## config.mk

```make
export PLATFORM = asap7
export DESIGN_NAME = servo_pwm_gen
export DESIGN_NICKNAME = d
export VERILOG_FILES = /design/src/rtl/servo_pkg.sv /design/src/rtl/servo_pwm_gen_channel.sv /design/src/rtl/servo_pwm_gen.sv
export SDC_FILE = /design/constraint.sdc
export NUM_CORES = 1
export LEC_CHECK = 0
export BUFFER_PORTS_ARGS = -buffer_cell BUFx2_ASAP7_75t_R
export CAP_MARGIN = 0
export CORE_MARGIN = 2.5
export CORE_UTILIZATION = 62
export CORNER = BC
export CTS_BUF_LIST = BUFx16f_ASAP7_75t_R
export CTS_CLUSTER_SIZE = 25
export DETAILED_ROUTE_END_ITERATION = 16
export GPL_ROUTABILITY_DRIVEN = 0
export PLACE_DENSITY = 0.86
export SLEW_MARGIN = 20
export SYNTH_ARGS = -nofsm -noshare
export SYNTH_HDL_FRONTEND = slang
export SYNTH_SLANG_ARGS = --single-unit
```

## constraint.sdc

```tcl
# times in ps, capacitances in fF
create_clock -name clk_in -period 1001 [get_ports clk_in]
set_input_delay 150.15 -clock clk_in [delete_from_list [all_inputs] [get_ports clk_in]]
set_output_delay 150.15 -clock clk_in [all_outputs]
set_load 1 [all_outputs]
```

## src/rtl/servo_pkg.sv

```systemverilog
// servo_pkg
// Shared definitions for the servo path. The pixel-to-PWM mapping stage and
// the PWM generator both import this package so that they agree on the
// width type and on the legal pulse-width limits.
//   pwm_width_t  : 21-bit pulse width in clock cycles
//   DEFAULT_*    : frame length and per-axis limits at 100 MHz
//   clampWidth   : limits a commanded width to [lo, hi]
//   centreWidth  : midpoint of a legal range, used as the reset position
package servo_pkg;

   typedef logic [20:0] pwm_width_t;

   localparam int DEFAULT_PERIOD   = 2000000;
   localparam int DEFAULT_MIN_W_X  = 125000;
   localparam int DEFAULT_MAX_W_X  = 375000;
   localparam int DEFAULT_MIN_W_Y  = 155000;
   localparam int DEFAULT_MAX_W_Y  = 290000;
   localparam int DEFAULT_MAX_STEP = 0;

   // The comparison is done on 22-bit signed copies so a large unsigned
   // command can never be mistaken for a small one.
   function automatic pwm_width_t clampWidth(input pwm_width_t w,
                                             input pwm_width_t lo,
                                             input pwm_width_t hi);
      logic signed [21:0] wSigned;
      logic signed [21:0] loSigned;
      logic signed [21:0] hiSigned;
      wSigned  = signed'({1'b0, w});
      loSigned = signed'({1'b0, lo});
      hiSigned = signed'({1'b0, hi});
      if (wSigned < loSigned) begin
         return lo;
      end else if (wSigned > hiSigned) begin
         return hi;
      end
      return w;
   endfunction

   function automatic pwm_width_t centreWidth(input int lo, input int hi);
      return pwm_width_t'((lo + hi) / 2);
   endfunction

endpackage

```

## src/rtl/servo_pwm_gen_channel.sv

```systemverilog
// servo_channel
// One servo axis: clamps incoming commands, holds the pending width, moves
// the active width toward it at each frame boundary (optionally slew
// limited) and drives the registered pin.
//   clk_in / rst_n_in : clock, synchronous active-low reset
//   valid_in, cmd_in  : new command for this axis
//   boundary_in       : high in the last cycle of a frame
//   next_count_in     : frame counter value for the coming cycle
//   next_enabled_in   : enable state for the coming cycle
//   pin_out           : PWM pin
//   width_out         : width currently being generated
module servo_channel
   import servo_pkg::*;
#(
   parameter int MIN_W    = DEFAULT_MIN_W_X,
   parameter int MAX_W    = DEFAULT_MAX_W_X,
   parameter int MAX_STEP = DEFAULT_MAX_STEP,
   parameter int CNT_W    = 21
) (
   input  logic             clk_in,
   input  logic             rst_n_in,
   input  logic             valid_in,
   input  pwm_width_t       cmd_in,
   input  logic             boundary_in,
   input  logic [CNT_W-1:0] next_count_in,
   input  logic             next_enabled_in,
   output logic             pin_out,
   output pwm_width_t       width_out
);

   localparam pwm_width_t         MIN_V    = pwm_width_t'(MIN_W);
   localparam pwm_width_t         MAX_V    = pwm_width_t'(MAX_W);
   localparam pwm_width_t         CENTRE_V = centreWidth(MIN_W, MAX_W);
   localparam logic signed [21:0] STEP_S   = 22'(MAX_STEP);

   pwm_width_t         clampedCmd;
   pwm_width_t         targetWidth;
   pwm_width_t         nextActive;
   pwm_width_t         pendingWidth;
   pwm_width_t         activeWidth;
   logic signed [21:0] activeSigned;
   logic signed [21:0] delta;

   // Work out where the active width goes at the boundary. A command arriving
   // in the boundary cycle itself bypasses the pending register so that it is
   // not delayed by a whole frame. With a nonzero step the width moves at most
   // STEP_S per frame toward the target; the target is already clamped, so the
   // result stays inside the legal range.
   always_comb begin
      clampedCmd   = clampWidth(cmd_in, MIN_V, MAX_V);
      targetWidth  = valid_in ? clampedCmd : pendingWidth;
      activeSigned = signed'({1'b0, activeWidth});
      delta        = signed'({1'b0, targetWidth}) - activeSigned;
      nextActive   = activeWidth;
      if (boundary_in) begin
         if ((MAX_STEP != 0) && (delta > STEP_S)) begin
            nextActive = pwm_width_t'(activeSigned + STEP_S);
         end else if ((MAX_STEP != 0) && (delta < -STEP_S)) begin
            nextActive = pwm_width_t'(activeSigned - STEP_S);
         end else begin
            nextActive = targetWidth;
         end
      end
   end

   // Pending/active registers and the pin. The pin is computed from the
   // counter, enable and width that will hold in the coming cycle, so it is
   // registered yet still rises exactly in the cnt==0 cycle.
   always_ff @(posedge clk_in) begin
      if (!rst_n_in) begin
         pendingWidth <= CENTRE_V;
         activeWidth  <= CENTRE_V;
         pin_out      <= 1'b0;
      end else begin
         if (valid_in) begin
            pendingWidth <= clampedCmd;
         end
         activeWidth <= nextActive;
         pin_out     <= next_enabled_in && (32'(next_count_in) < 32'(nextActive));
      end
   end

   assign width_out = activeWidth;

endmodule

```

## src/rtl/servo_pwm_gen.sv

```systemverilog
// servo_pwm_gen
// Two-axis servo PWM generator. A free-running frame counter produces one
// pulse per servo per frame; commands take effect only at frame boundaries.
//   clk_in, rst_n_in      : clock, synchronous active-low reset
//   enable_in             : pulse enable, taken at frame boundaries
//   valid_in, pwm_x_in/y  : new width commands (cycles)
//   servo_x_out/y_out     : PWM pins
//   frame_start_out       : strobe in the first cycle of each frame
//   width_x_out/y_out     : widths currently being generated
module servo_pwm_gen
   import servo_pkg::*;
#(
   parameter int PERIOD   = DEFAULT_PERIOD,
   parameter int MIN_W_X  = DEFAULT_MIN_W_X,
   parameter int MAX_W_X  = DEFAULT_MAX_W_X,
   parameter int MIN_W_Y  = DEFAULT_MIN_W_Y,
   parameter int MAX_W_Y  = DEFAULT_MAX_W_Y,
   parameter int MAX_STEP = DEFAULT_MAX_STEP
) (
   input  logic        clk_in,
   input  logic        rst_n_in,
   input  logic        enable_in,
   input  logic        valid_in,
   input  logic [20:0] pwm_x_in,
   input  logic [20:0] pwm_y_in,
   output logic        servo_x_out,
   output logic        servo_y_out,
   output logic        frame_start_out,
   output logic [20:0] width_x_out,
   output logic [20:0] width_y_out
);

   localparam int CNT_W = $clog2(PERIOD);

   logic [CNT_W-1:0] frameCount;
   logic [CNT_W-1:0] nextCount;
   logic             boundary;
   logic             enabled;
   logic             nextEnabled;

   // The last cycle of a frame is the boundary; the counter wraps there and
   // the enable input is only looked at on that edge.
   always_comb begin
      boundary    = (frameCount == CNT_W'(PERIOD - 1));
      nextCount   = boundary ? '0 : frameCount + CNT_W'(1);
      nextEnabled = boundary ? enable_in : enabled;
   end

   // Frame counter, enable latch and the frame-start strobe, which is high
   // in the cycle where the counter reads zero after a wrap.
   always_ff @(posedge clk_in) begin
      if (!rst_n_in) begin
         frameCount      <= '0;
         enabled         <= 1'b0;
         frame_start_out <= 1'b0;
      end else begin
         frameCount      <= nextCount;
         enabled         <= nextEnabled;
         frame_start_out <= boundary;
      end
   end

   servo_channel #(
      .MIN_W    (MIN_W_X),
      .MAX_W    (MAX_W_X),
      .MAX_STEP (MAX_STEP),
      .CNT_W    (CNT_W)
   ) xChannel (
      .clk_in          (clk_in),
      .rst_n_in        (rst_n_in),
      .valid_in        (valid_in),
      .cmd_in          (pwm_x_in),
      .boundary_in     (boundary),
      .next_count_in   (nextCount),
      .next_enabled_in (nextEnabled),
      .pin_out         (servo_x_out),
      .width_out       (width_x_out)
   );

   servo_channel #(
      .MIN_W    (MIN_W_Y),
      .MAX_W    (MAX_W_Y),
      .MAX_STEP (MAX_STEP),
      .CNT_W    (CNT_W)
   ) yChannel (
      .clk_in          (clk_in),
      .rst_n_in        (rst_n_in),
      .valid_in        (valid_in),
      .cmd_in          (pwm_y_in),
      .boundary_in     (boundary),
      .next_count_in   (nextCount),
      .next_enabled_in (nextEnabled),
      .pin_out         (servo_y_out),
      .width_out       (width_y_out)
   );

endmodule

```

* Word level (Yosys, flattened, before mapping)
Cells that the tools add are included.
** Storage, ports and cells
- Flip-flop bits (word level) :: 109
- Bits of input ports :: 46
- Output and inout bits :: 45
- Word-level logic and storage cells :: 35
** Operators by class
- $add $sub $neg :: 1
- Magnitude comparators :: 6
- Equality and inequality tests :: 1
- Muxes and demuxes :: 16
- Reductions and logical operators :: 2
** Operators by type and width (count)
- $mux 21 :: 11
- $gt 21x19->1 const B :: 2
- $lt 21x21->1 :: 2
- $add 21x1->21 const B :: 1
- $eq 21x21->1 const B :: 1
- $lt 21x17->1 const B :: 1
- $lt 21x18->1 const B :: 1
- $mux 1 :: 5
- $logic_and 1x1->1 :: 2

* Depth between registers and ports, before layout
Gate-level depths: netlist of the first run.
- Word-level depth :: 8
- Mapped depth :: 13
- Depth with buffers taken out :: 11

* By module
A second synthesis of the first run with hierarchy kept.
** Second synthesis, totals
- Cells, all modules :: 792
- Area, all modules :: 98.736 um^2
** Modules (own cells, without submodules)
- servo_channel (xChannel) :: times used 1, cells each 344, area each 41.845 um^2, seq. area each 12.539 um^2
- servo_channel (yChannel) :: times used 1, cells each 329, area each 40.460 um^2, seq. area each 12.539 um^2
- servo_pwm_gen :: times used 1, cells each 119, area each 16.432 um^2, seq. area each 6.707 um^2

* Least setup slack after synthesis of the first run
Ideal clock, no wire load.
- Path type :: input to register
- Start :: input port pwm_x_in[9]
- End :: register xChannel.pin_out
- Setup time :: 7.0 ps
- Data arrival time :: 426.8 ps
- Data required time :: 994.0 ps
- Setup slack :: 567.2 ps
- Cell stages on the path :: 11
- Buffers on the path :: 0
- Cells stage by stage :: OR5x1 OR5x1 AOI21x1 OAI21x1 OR3x1 AO22x1 AO22x1 OR4x1 OR4x1 OA211x2 AO21x2
** On the way
- Word-level cells in the longest chain between the ends :: 8
- Elaborated cells between the ends (all ways) :: 10
- Classes of those cells :: 3 x order compare; 6 x mux; 1 x reduce/logical
** RTL lines
- from (decl) :: line servo_pwm_gen.sv:24 : input logic [20:0] pwm_x_in,
- $gt 21x19->1 :: line servo_pkg.sv:33 : end else if (wSigned > hiSigned) begin
- $mux 1 :: line servo_pkg.sv:33
- $mux 1 :: line servo_pkg.sv:31 : if (wSigned < loSigned) begin
- $mux 21 (*) :: line servo_pkg.sv:36 : return w;
- $mux 21 (*) :: line servo_pwm_gen_channel.sv:51 : targetWidth = valid_in ? clampedCmd : pendingWidth;
- $mux 21 (*) :: line servo_pwm_gen_channel.sv:55 : if (boundary_in) begin
- $lt 21x21->1 (*) :: line servo_pwm_gen_channel.sv:79 : pin_out <= next_enabled_in && (32'(next_count_in) < 32'(nextActive));
- $logic_and 1x1->1 (*) :: line servo_pwm_gen_channel.sv:79
- to (signal assigned) :: line servo_pwm_gen_channel.sv:79
- to (decl) :: line servo_pwm_gen_channel.sv:27 : output logic pin_out,
Mark *: on every way between the ends. The rest lies on a longest branch, timed or not.
A chain may end at the register's enable or synchronous reset.

* Worst setup path in the final report of the first run
- Start :: input port valid_in
- End :: register yChannel.pin_out
** On the way
- Word-level cells in the longest chain between the ends :: 4
** RTL lines
- from (decl) :: line servo_pwm_gen.sv:23 : input logic valid_in,
- $mux 21
- $mux 21 :: line servo_pwm_gen_channel.sv:55
- $lt 21x21->1 :: line servo_pwm_gen_channel.sv:79
- $logic_and 1x1->1 :: line servo_pwm_gen_channel.sv:79
- to (signal assigned) :: line servo_pwm_gen_channel.sv:79
- to (decl) :: line servo_pwm_gen_channel.sv:27
No other way between the ends.

==> impl_results.md, run 1 <==
- Detailed Route WL: around 2300 um
- Die Span Y: ~17 um
- Synthesized instance count: roughly 770
- Die ar.: 305 um^2
- Number of global-route vias before repair: 6702
- Fin worst setup slack: around 540 ps
- Sequential share of the synthesized area: 0.329
- Buffers on Ports: 90
- Rel. slew slack: 0.340
- Grt total ovfl: 0
- Synth area leaders: DFFHQNx1 (33%), AND2x2 (6.4%), NAND2x1 (5.7%)
- Status: complete, no violations
- Finished Cell Area: 107 um^2
- Data required time of the worst path: 1034 ps
- Clock Tree Buf Depth: 2
- Starting density of the core: 0.639
- Worst-Margin Slew: 211 ps
- DRT M2 WL: 808 um
- Worst skew pair latency: 39 ps
- Synth Cell Area: 96.5 um^2
- Ant. Diodes: 0
- Post-DP Area: 103 um^2
- Synth top area share: 0.329
- Vias per inst: 7.88
- Fin nets: 885
- Min Tclk post-route: ~460 ps
- CTS tree: built
- Post-DRT Antenna Nets: 0
- Layout area overhead: 11.1%
- Cell Rows: 45
- Setup TNS Final: 0 ps
- Setup-failing EPs final: 0
- Max Transition Viols Final: 0
- WP data arrival: 492 ps
- Core ar.: 151 um^2
- Leakage Power: approximately 73 nW
- H-tree levels: 3
- Root Driver: BUFx16f
- Die X: 17.5 um
- Placed cells: 918
- Setup bufs post-CTS: 0
- Drt pass-1 iters: 3
- CTS resizes: 0
- Syn nets: 814
- Synth warn: 1
- Unrepaired setup endpoints after global routing: false
- Achievable frequency: 2180 MHz
- Clock Sinks: 109
- Io pins: just over 90
- Share of layout cells above drive strength 1: 0.379
- Top FF cell, synth: DFFHQNx1
- Distinct cells, synth: 38
- Number of buffers created by CTS: 9
- Hold Worst Slack: 41.5 ps
- DR WL/cell: 2.43 um
- PwrDens: 3400 nW/um^2
- Count leader, synth: DFFHQNx1
- Hold WC Path Type: reg2reg
- M3 WL: about 1100 um
- Maxcap violations: 0
- Crit Path Category: in2reg
- Reg clk slew, reported paths: 10 ps
- Vias: 7360
- Layout Utilization: 0.711
- Crit path max fanout: 30
- Drt drc: 0
- Syn avg cell area: between 0.1 and 0.15 um^2
- Final hold vios: 0
- Leading area contributor after synthesis: DFFHQNx1
- # hold bufs at CTS: 0
- Maximum VDD drop: 0.00160 V
- Register bit total from synthesis: 109
- WL M4: 285 um
- Clock skew: between 4 and 5 ps
- Share of flip-flops with an asynchronous set or reset: 0
- Dpl hpwl: 1750 um
- Period utilization: 0.458
- Setup crit end kind: flop
- Synth top cells by count: DFFHQNx1 (109), INVx1 (101), AND2x2 (71)
- Place WS: 503 ps
- Global-route wire length before repair: 3520 um
- Design Power: 0.365 mW
- Largest net degree at the start of global routing: 55
- Drt initial violations: approximately 150
- Non-filler cells, final: between 900 and 1000
- Total track usage: 0.0896
- CP startpoint kind: input pin
## placed cells by master, fill, tap and decap left out, types with 6 or more instances in the layout
master,Yosys,layout
OR4x1,11,11
AND4x1,15,15
OA21x2,25,25
NOR2x1,24,24
AND3x1,32,32
OAI22x1,6,6
AO32x1,8,8
AO22x1,7,7
OR3x1,27,27
NAND2x1,63,63
OR2x2,24,24
OA211x2,19,19
BUFx16f,0,10
OAI21x1,17,17
OA31x2,6,6
XNOR2x2,19,19
OR5x1,13,13
AO221x1,8,8
BUFx2,31,90
AOI22x1,7,7
AO21x1,38,38
AND2x2,71,71
XOR2x2,16,16
INVx1,101,101
AO211x2,6,6
AO31x2,6,6
DFFHQNx1,109,109
AOI21x1,17,17
MAJx2,14,14
## final cells by class
class	count	area (um^2)
clock buffers	10	3.21
clock inverters	6	0.525
fillers	700	43.7
inverters	101	4.42
multi-input cells	525	57.8
flip-flops and latches	109	31.8
well taps	90	2.62
repair buffers	93	6.82
## layer usage
metal,GRT usage,share of wire,up-vias
M5,0.0232,0.034,0
M6,0,0,0
M1,-,-,2782
M7,0,0,-
M4,0.0328,0.13,75
M2,0.199,0.36,3973
M3,0.179,0.48,530
## power by group
part,leakage [nW],internal (mW),switching [mW]
clock network,3.65,0.0945,0.0696
logic,52.6,0.0122,0.0192
registers,16.8,0.168,0.00160
## critical path: stages
cell	delay, ps
BUFx2	46
INVx1	39
OR3x1	33
AO21x1	28
AO21x1	33
OA21x2	23
XNOR2x2	19
OR5x1	36
OR5x1	27
AND3x1	13
OA21x2	16
OA211x2	21
## cell families (layout without fill, tap and decap cells)
| logic type | after synthesis | after routing | share of synthesized area |
|---|---|---|---|
| DFF | 109 | 109 | 0.329 |
| adders and majority gates | 14 | 14 | 0.0190 |
| and+or+nand+nor | 293 | 293 | 0.281 |
| xor gates and xnor gates | 37 | 37 | 0.0618 |
| buffers and inverters | 134 | 210 | 0.0710 |
| AOI/OAI and AO/OA | 181 | 181 | 0.237 |
## path summary, 6_finish.rpt
kind,startpoint,end,slack (ps),cells past startpoint
max,valid_in,yChannel.pin_out,542,12
max reg2reg,frameCount[0],xChannel.pin_out,560,10
min,xChannel.pendingWidth[20],xChannel.pendingWidth[20],42,2
min reg2reg,xChannel.pendingWidth[20],xChannel.pendingWidth[20],42,2
## state kept, by name, summed over array words and instances (netlist names)
name and cells:
xChannel.width_out 21, xChannel.pin_out 1, enabled 1, frameCount 21, xChannel.pendingWidth 21, yChannel.pin_out 1, yChannel.pendingWidth 21, frame_start_out 1
yChannel.width_out 21
(Power assumes the default switching activity.)
==> inputs of run 2 (changes only) <==
Settings changed: CORE_UTILIZATION 62 to 59, PLACE_DENSITY 0.86 to 0.82.
Clock period 1001 ps to 480 ps, I/O delays scaled along.
==> impl_results.md, run 2 (synthesized netlist as in run 1, its figures left out) <==
- Hold WC Path Type: reg2reg
- FILL cells: 826 (+18%)
- Number of global-route vias before repair: 6846 (+2.1%)
- Core ar.: 158 um^2 (+4.9%)
- Bufs and invs on worst path: 2 (unchanged)
- Die X: 17.8 um (+1.8%)
- Largest net degree at the start of global routing: 60 (+9.1%)
- Finished Cell Area: 108 um^2 (+0.95%)
- CP delay by family, top: simple AND/OR/NAND/NOR gates
- H-tree levels: 3 (unchanged)
- Buffers on Ports: 90 (unchanged)
- Worst-Margin Slew: 197 ps (-13.9 ps)
- Min Tclk post-route: 403 ps
- Share of layout cells above drive strength 1: 0.384 (+0.00438)
- Max Transition Viols Final: 0 (unchanged)
- Io pins: 91 (unchanged)
- Cell Rows: 46 (+2.2%)
- Maximum VDD drop: 0.00295 V (+84%)
- Data required time of the worst path: 514 ps (-521 ps)
- Psw: 0.188 mW (+110%)
- Detailed Route WL: 2330 um (+2.8%)
- Crit Path Category: reg2reg
- CTS resizes: 0 (unchanged)
- Total track usage: 0.0863 (-0.00331)
- Die Span Y: 17.8 um (+1.8%)
- Ant. Diodes: 0 (unchanged)
- Vias per inst: 7.84 (-0.55%)
- Starting density of the core: 0.610 (-0.0298)
- CP startpoint kind: flop
- CTS tree: built
- Status: complete, no violations
- Global-route wire length before repair: 3540 um (+0.48%)
- Leakage Power: 74.0 nW (+1.3%)
- Achievable frequency: 2480 MHz
- Setup-failing EPs final: 0 (unchanged)
- Worst skew pair latency: 39 ps (about the same)
- DR WL/cell: 2.47 um (+1.9%)
- Unrepaired setup endpoints after global routing: false
- Vias: 7382 (+0.30%)
- Number of buffers created by CTS: 9 (unchanged)
- Clock Sinks: 109 (unchanged)
- Most used cell, CP: BUFx3
- Maxcap violations: 0 (unchanged)
- Grt total ovfl: 0 (unchanged)
- M3 WL: 1140 um (+4.2%)
- Clock power frac: 0.461 (+0.011)
- DRT M2 WL: 817 um (+1.1%)
- WL M4: 287 um (+0.70%)
- Most frequent cells in the layout: DFFHQNx1 (109), INVx1 (101), BUFx2 (90)
- Setup bufs post-CTS: 0 (unchanged)
- Dpl hpwl: 1820 um (+3.6%)
- Fin nets: 891 (+0.68%)
- Slowest-stage cell, CP: DFFHQNx1
- Clock Tree Buf Depth: 2 (unchanged)
- Setup crit end kind: flop
- Crit-path cells: OR5x2 > NOR3x1 > BUFx3 > NAND3x1 > BUFx3 > AO21x1 > OAI22x1 > XNOR2x2 > OR4x1 > OR5x1 > OA211x2 > AO21x2
- Setup TNS Final: 0 ps (unchanged)
- Root Driver: BUFx16f
- Sequential power share: 0.454 (-0.010)
- Period utilization: 0.840
- Switching Fraction: 0.242 (-0.00633)
- Crit path max fanout: 19 (-37%)
- Multi-input gate area: 57.8 um^2 (unchanged)
- Clock skew: 3.71 ps (-0.375 ps)
- Post-DRT Antenna Nets: 0 (unchanged)
- Drt initial violations: 268 (+75%)
- Rel. slew slack: 0.384 (+0.0435)
- WP data arrival: 437 ps (-55 ps)
- Most common cell after layout, fill and taps aside: DFFHQNx1
- Reg clk slew, reported paths: 11 ps (about the same)
- Reg area: 31.8 um^2 (unchanged)
- Gate power share: 0.085 (about the same)
- Drt pass-1 iters: 4 (+1)
- Drt drc: 0 (unchanged)
- Internal: 0.589 mW (+110%)
- Final hold vios: 0 (unchanged)
- Post-DP Area: 104 um^2 (+0.56%)
- PwrDens: 7180 nW/um^2 (+110%)
- Die ar.: 316 um^2 (+3.6%)
- # hold bufs at CTS: 0 (unchanged)
- Layout area overhead: 12.2%
- Slowest stage delay, CP: 49 ps (+3 ps)
==> run 2: cell types whose count changed in the layout (fill, tap and decap cells not counted) <==
cell	before	now
BUFx16f	10	11
BUFx3	3	9
CKINVDCx5p33	0	1
INVx5	2	0
==> run 2: routing by layer <==
layer	vias to the layer above	share of wire	GRT usage
M2	3979	0.35	0.182
M3	512	0.49	0.179
M7	-	0	0
M5	4	0.036	0.0246
M6	2	0	0
M1	2792	-	-
M4	93	0.12	0.0323
==> run 2: area by class of cell <==
class / instances / area share
sequential: 109 / 0.294
inverter: 101 / 0.0408
clock inverter: 5 / 0.00593
timing repair buffer: 99 / 0.0679
clock buffer: 11 / 0.0326
multi-input combinational: 525 / 0.534
tap: 92 / 0.0248
==> run 2: tightest hold or removal path, stage by stage, from the launching register on <==
cell      delay [ps]
DFFHQNx1          37
INVx1              6
AND3x1            10
==> run 2: worst paths after layout <==
path                        startpoint                        end  slack, ps  cells past startpoint
min reg2reg  xChannel.pendingWidth[19]  xChannel.pendingWidth[19]         42                      2
min          xChannel.pendingWidth[19]  xChannel.pendingWidth[19]         42                      2
max reg2reg              frameCount[1]           xChannel.pin_out         77                     12
max                      frameCount[1]           xChannel.pin_out         77                     12
==> run 2: power groups by stage <==
stage                     logic, mW  clock network (mW)  registers [mW]
final                        0.0659               0.359           0.353
after global routing         0.0680               0.368           0.353
after CTS                    0.0652               0.359           0.353
after detailed placement     0.0649                   0           0.363
after floorplan              0.0463                   0           0.363
after global placement       0.0640                   0           0.363
==> run 2: through the flow <==
step                      setup slack [ps]  hold WS [ps]   util  total power, mW  cells
after floorplan                        116          39.7      -            0.409    768
after global placement                89.7          40.7  0.658            0.427    926
after detailed placement              86.0          40.7  0.658            0.428    926
after CTS                             83.4          41.9  0.684            0.777    942
after global routing                  68.9          43.8  0.684            0.789    942
final                                 76.6          41.8  0.684            0.777    942
==> inputs of run 3 (changes only) <==
Settings changed: ABC_AREA set to 1, CORE_UTILIZATION 59 to 60, PLACE_DENSITY 0.82 to 0.83.
Clock period 480 ps to 400 ps, I/O delays scaled along.
==> impl_results.md, run 3 <==
- Sequential share of the synthesized area: 0.281 (-0.0481)
- Reg clk slew, reported paths: 12 ps (about the same)
- Synthesized instance count: 971 (+26%)
- Reg2reg path depth: 15 (+3)
- Crit path from: frameCount[0]
- H-tree levels: 3 (unchanged)
- Achievable frequency: 2920 MHz (+18%)
- Most common cell after layout, fill and taps aside: INVx1
- Dpl hpwl: 1910 um (+4.9%)
- Setup-failing EPs final: 0 (unchanged)
- Drt initial violations: 148 (-45%)
- Syn avg cell area: 0.116 um^2 (-7.4%)
- Synth warn: 1 (unchanged)
- Status: complete, no violations
- Final hold vios: 0 (unchanged)
- Crit Path Category: reg2reg
- Number of buffers created by CTS: 9 (unchanged)
- Core ar.: 184 um^2 (+17%)
- Distinct cells, synth: 39 (+2.6%)
- Synth top cells by count: INVx1 (149), NOR2x1 (144), NAND2x1 (123)
- Leading area contributor after synthesis: DFFHQNx1
- Register bit total from synthesis: 109 (unchanged)
- Detailed Route WL: 2290 um (-1.6%)
- Clock Sinks: 109 (unchanged)
- Worst r2r src: frameCount[0]
- Buffers on Ports: 90 (unchanged)
- Worst-Margin Slew: 103 ps (-93.8 ps)
- Vias: 7799 (+5.6%)
- CTS resizes: 0 (unchanged)
- Layout area overhead: 10.0%
- Synth top area share: 0.281 (-0.0481)
- Rel. slew slack: 0.677 (+0.293)
- Io pins: 91 (unchanged)
- CTS tree: built
- DR WL/cell: 1.99 um (-20%)
- Die ar.: 350 um^2 (+11%)
- Clock skew: 5.07 ps (+1.36 ps)
- Period utilization: 0.855 (+0.0147)
- Hold Worst Slack: 36.6 ps (-5.18 ps)
- Worst R2R End: xChannel.pin_out
- Setup crit end kind: flop
- Share of flip-flops with an asynchronous set or reset: 0 (unchanged)
- Syn nets: 1017 (+25%)
- Setup slack, reg-to-reg: 58 ps (-19 ps)
- Starting density of the core: 0.612 (+0.00296)
- Share of layout cells above drive strength 1: 0.260 (-0.123)
- Crit path to: xChannel.pin_out
- Post-DRT Antenna Nets: 0 (unchanged)
- WP data arrival: 370 ps (-67 ps)
- PwrDens: 7740 nW/um^2 (+7.8%)
- CP startpoint kind: flop
- Worst skew pair latency: 41 ps (about the same)
- Clock Tree Buf Depth: 2 (unchanged)
- Post-DP Area: 120 um^2 (+15%)
- Hold WC Path Type: in2reg
- # hold bufs at CTS: 0 (unchanged)
- Min Tclk post-route: 342 ps (-61.3 ps)
- Finished Cell Area: 124 um^2 (+15%)
- Fin nets: 1094 (+23%)
- Leakage Power: 82.6 nW (+12%)
- Data required time of the worst path: 428 ps (-85 ps)
- Crit path max fanout: 35 (+16)
- Global-route wire length before repair: 3590 um (+1.5%)
- Cell Rows: 50 (+8.7%)
- Design Power: 0.962 mW (+24%)
- Grt total ovfl: 0 (unchanged)
- Root Driver: BUFx16f
- Setup bufs post-CTS: 0 (unchanged)
- Synth Cell Area: 113 um^2 (+17%)
- Maxcap violations: 0 (unchanged)
- Top FF cell, synth: DFFHQNx1
- Die X: 18.7 um (+5.3%)
- Unrepaired setup endpoints after global routing: false
- Total track usage: 0.0801 (-0.00615)
- Count leader, synth: INVx1
- Largest net degree at the start of global routing: 42 (-30%)
- Most frequent cells in the layout: INVx1 (149), NOR2x1 (144), NAND2x1 (123)
- Max Transition Viols Final: 0 (unchanged)
- Vias per inst: 6.76 (-14%)
- Ant. Diodes: 0 (unchanged)
- Number of global-route vias before repair: 7290 (+6.5%)
- Drt pass-1 iters: 5 (+1)
- Die Span Y: 18.7 um (+5.3%)
- Layout Utilization: 0.674 (-0.00987)
- Maximum VDD drop: 0.00349 V (+18%)
- Drt drc: 0 (unchanged)
- Setup TNS Final: 0 ps (unchanged)
- Hold Crit Start: pwm_y_in[2]
- Synth area leaders: DFFHQNx1 (28%), NOR2x1 (11%), NAND2x1 (9.5%)
[run 3: changes by cell type in the layout (fill, tap and decap cells not counted), sizes merged, moves of 23 or more]
cell / change
OAI21: +63
NAND2: +72
NOR2: +126
AOI21: +58
NAND3: +23
INV: +59
[run 3: per-layer routing]
layer	track usage	vias to the layer above	wire [um]
M3	0.160	371	1090
M1	-	3167	-
M6	0	0	0
M5	0.0248	0	102
M7	0	-	0
M4	0.0255	82	210
M2	0.178	4179	890
[run 3: worst max-delay path, cell delays in order (launching register included)]
cell and delay (ps):
DFFHQNx1 56, OR4x1 40, NOR2x2 15, NAND2x2 13
NOR3x2 22, BUFx6f 25, NOR2x1 32, INVx1 21
NAND3x1 11, OAI21x1 10, NOR2x1 12, NAND2x1 12
NOR2x1 9, NAND2x1 11, NAND2x1 8, AOI21x1 9
[run 3: worst min path at each step]
stage	to	cells past startpoint
after floorplan	xChannel.pendingWidth[13]	3
final	yChannel.pendingWidth[2]	3
after detailed placement	xChannel.pendingWidth[13]	3
after global placement	xChannel.pendingWidth[13]	3
after global routing	yChannel.pendingWidth[2]	3
after CTS	yChannel.pendingWidth[2]	3
[run 3: area by class of cell]
class                   instances  area [um^2]
clock buffers                  11         3.53
repair buffers                100         7.67
well taps                     100         2.92
fillers                       984         60.1
inverters                     160         7.20
clock inverters                 5        0.627
flip-flops and latches        109         31.8
multi-input cells             668         70.6
[run 3: logic make-up after synthesis]
family	after synthesis	share of synthesized area
AO/OA/AOI/OAI	197	0.200
XOR/XNOR	23	0.0328
adder cells (fa/ha/maj)	2	0.00232
buffers and inverters	194	0.0938
flip-flops	109	0.281
AND/OR/NAND/NOR	446	0.390
[run 3: power by group]
| part | internal, mW | leakage, nW | switching [mW] |
|---|---|---|---|
| Sequential | 0.420 | 16.8 | 0.00392 |
| Combinational | 0.0375 | 61.9 | 0.0695 |
| Clock | 0.257 | 3.89 | 0.174 |
| Total | 0.714 | 82.6 | 0.248 |
[run 3: per-stage QoR]
stage,instances,setup WS [ps]
floorplan,971,93.5
global placement,1137,62.8
detailed placement,1137,61.6
CTS,1153,70.2
global route,1153,49.6
finish,1153,58.0
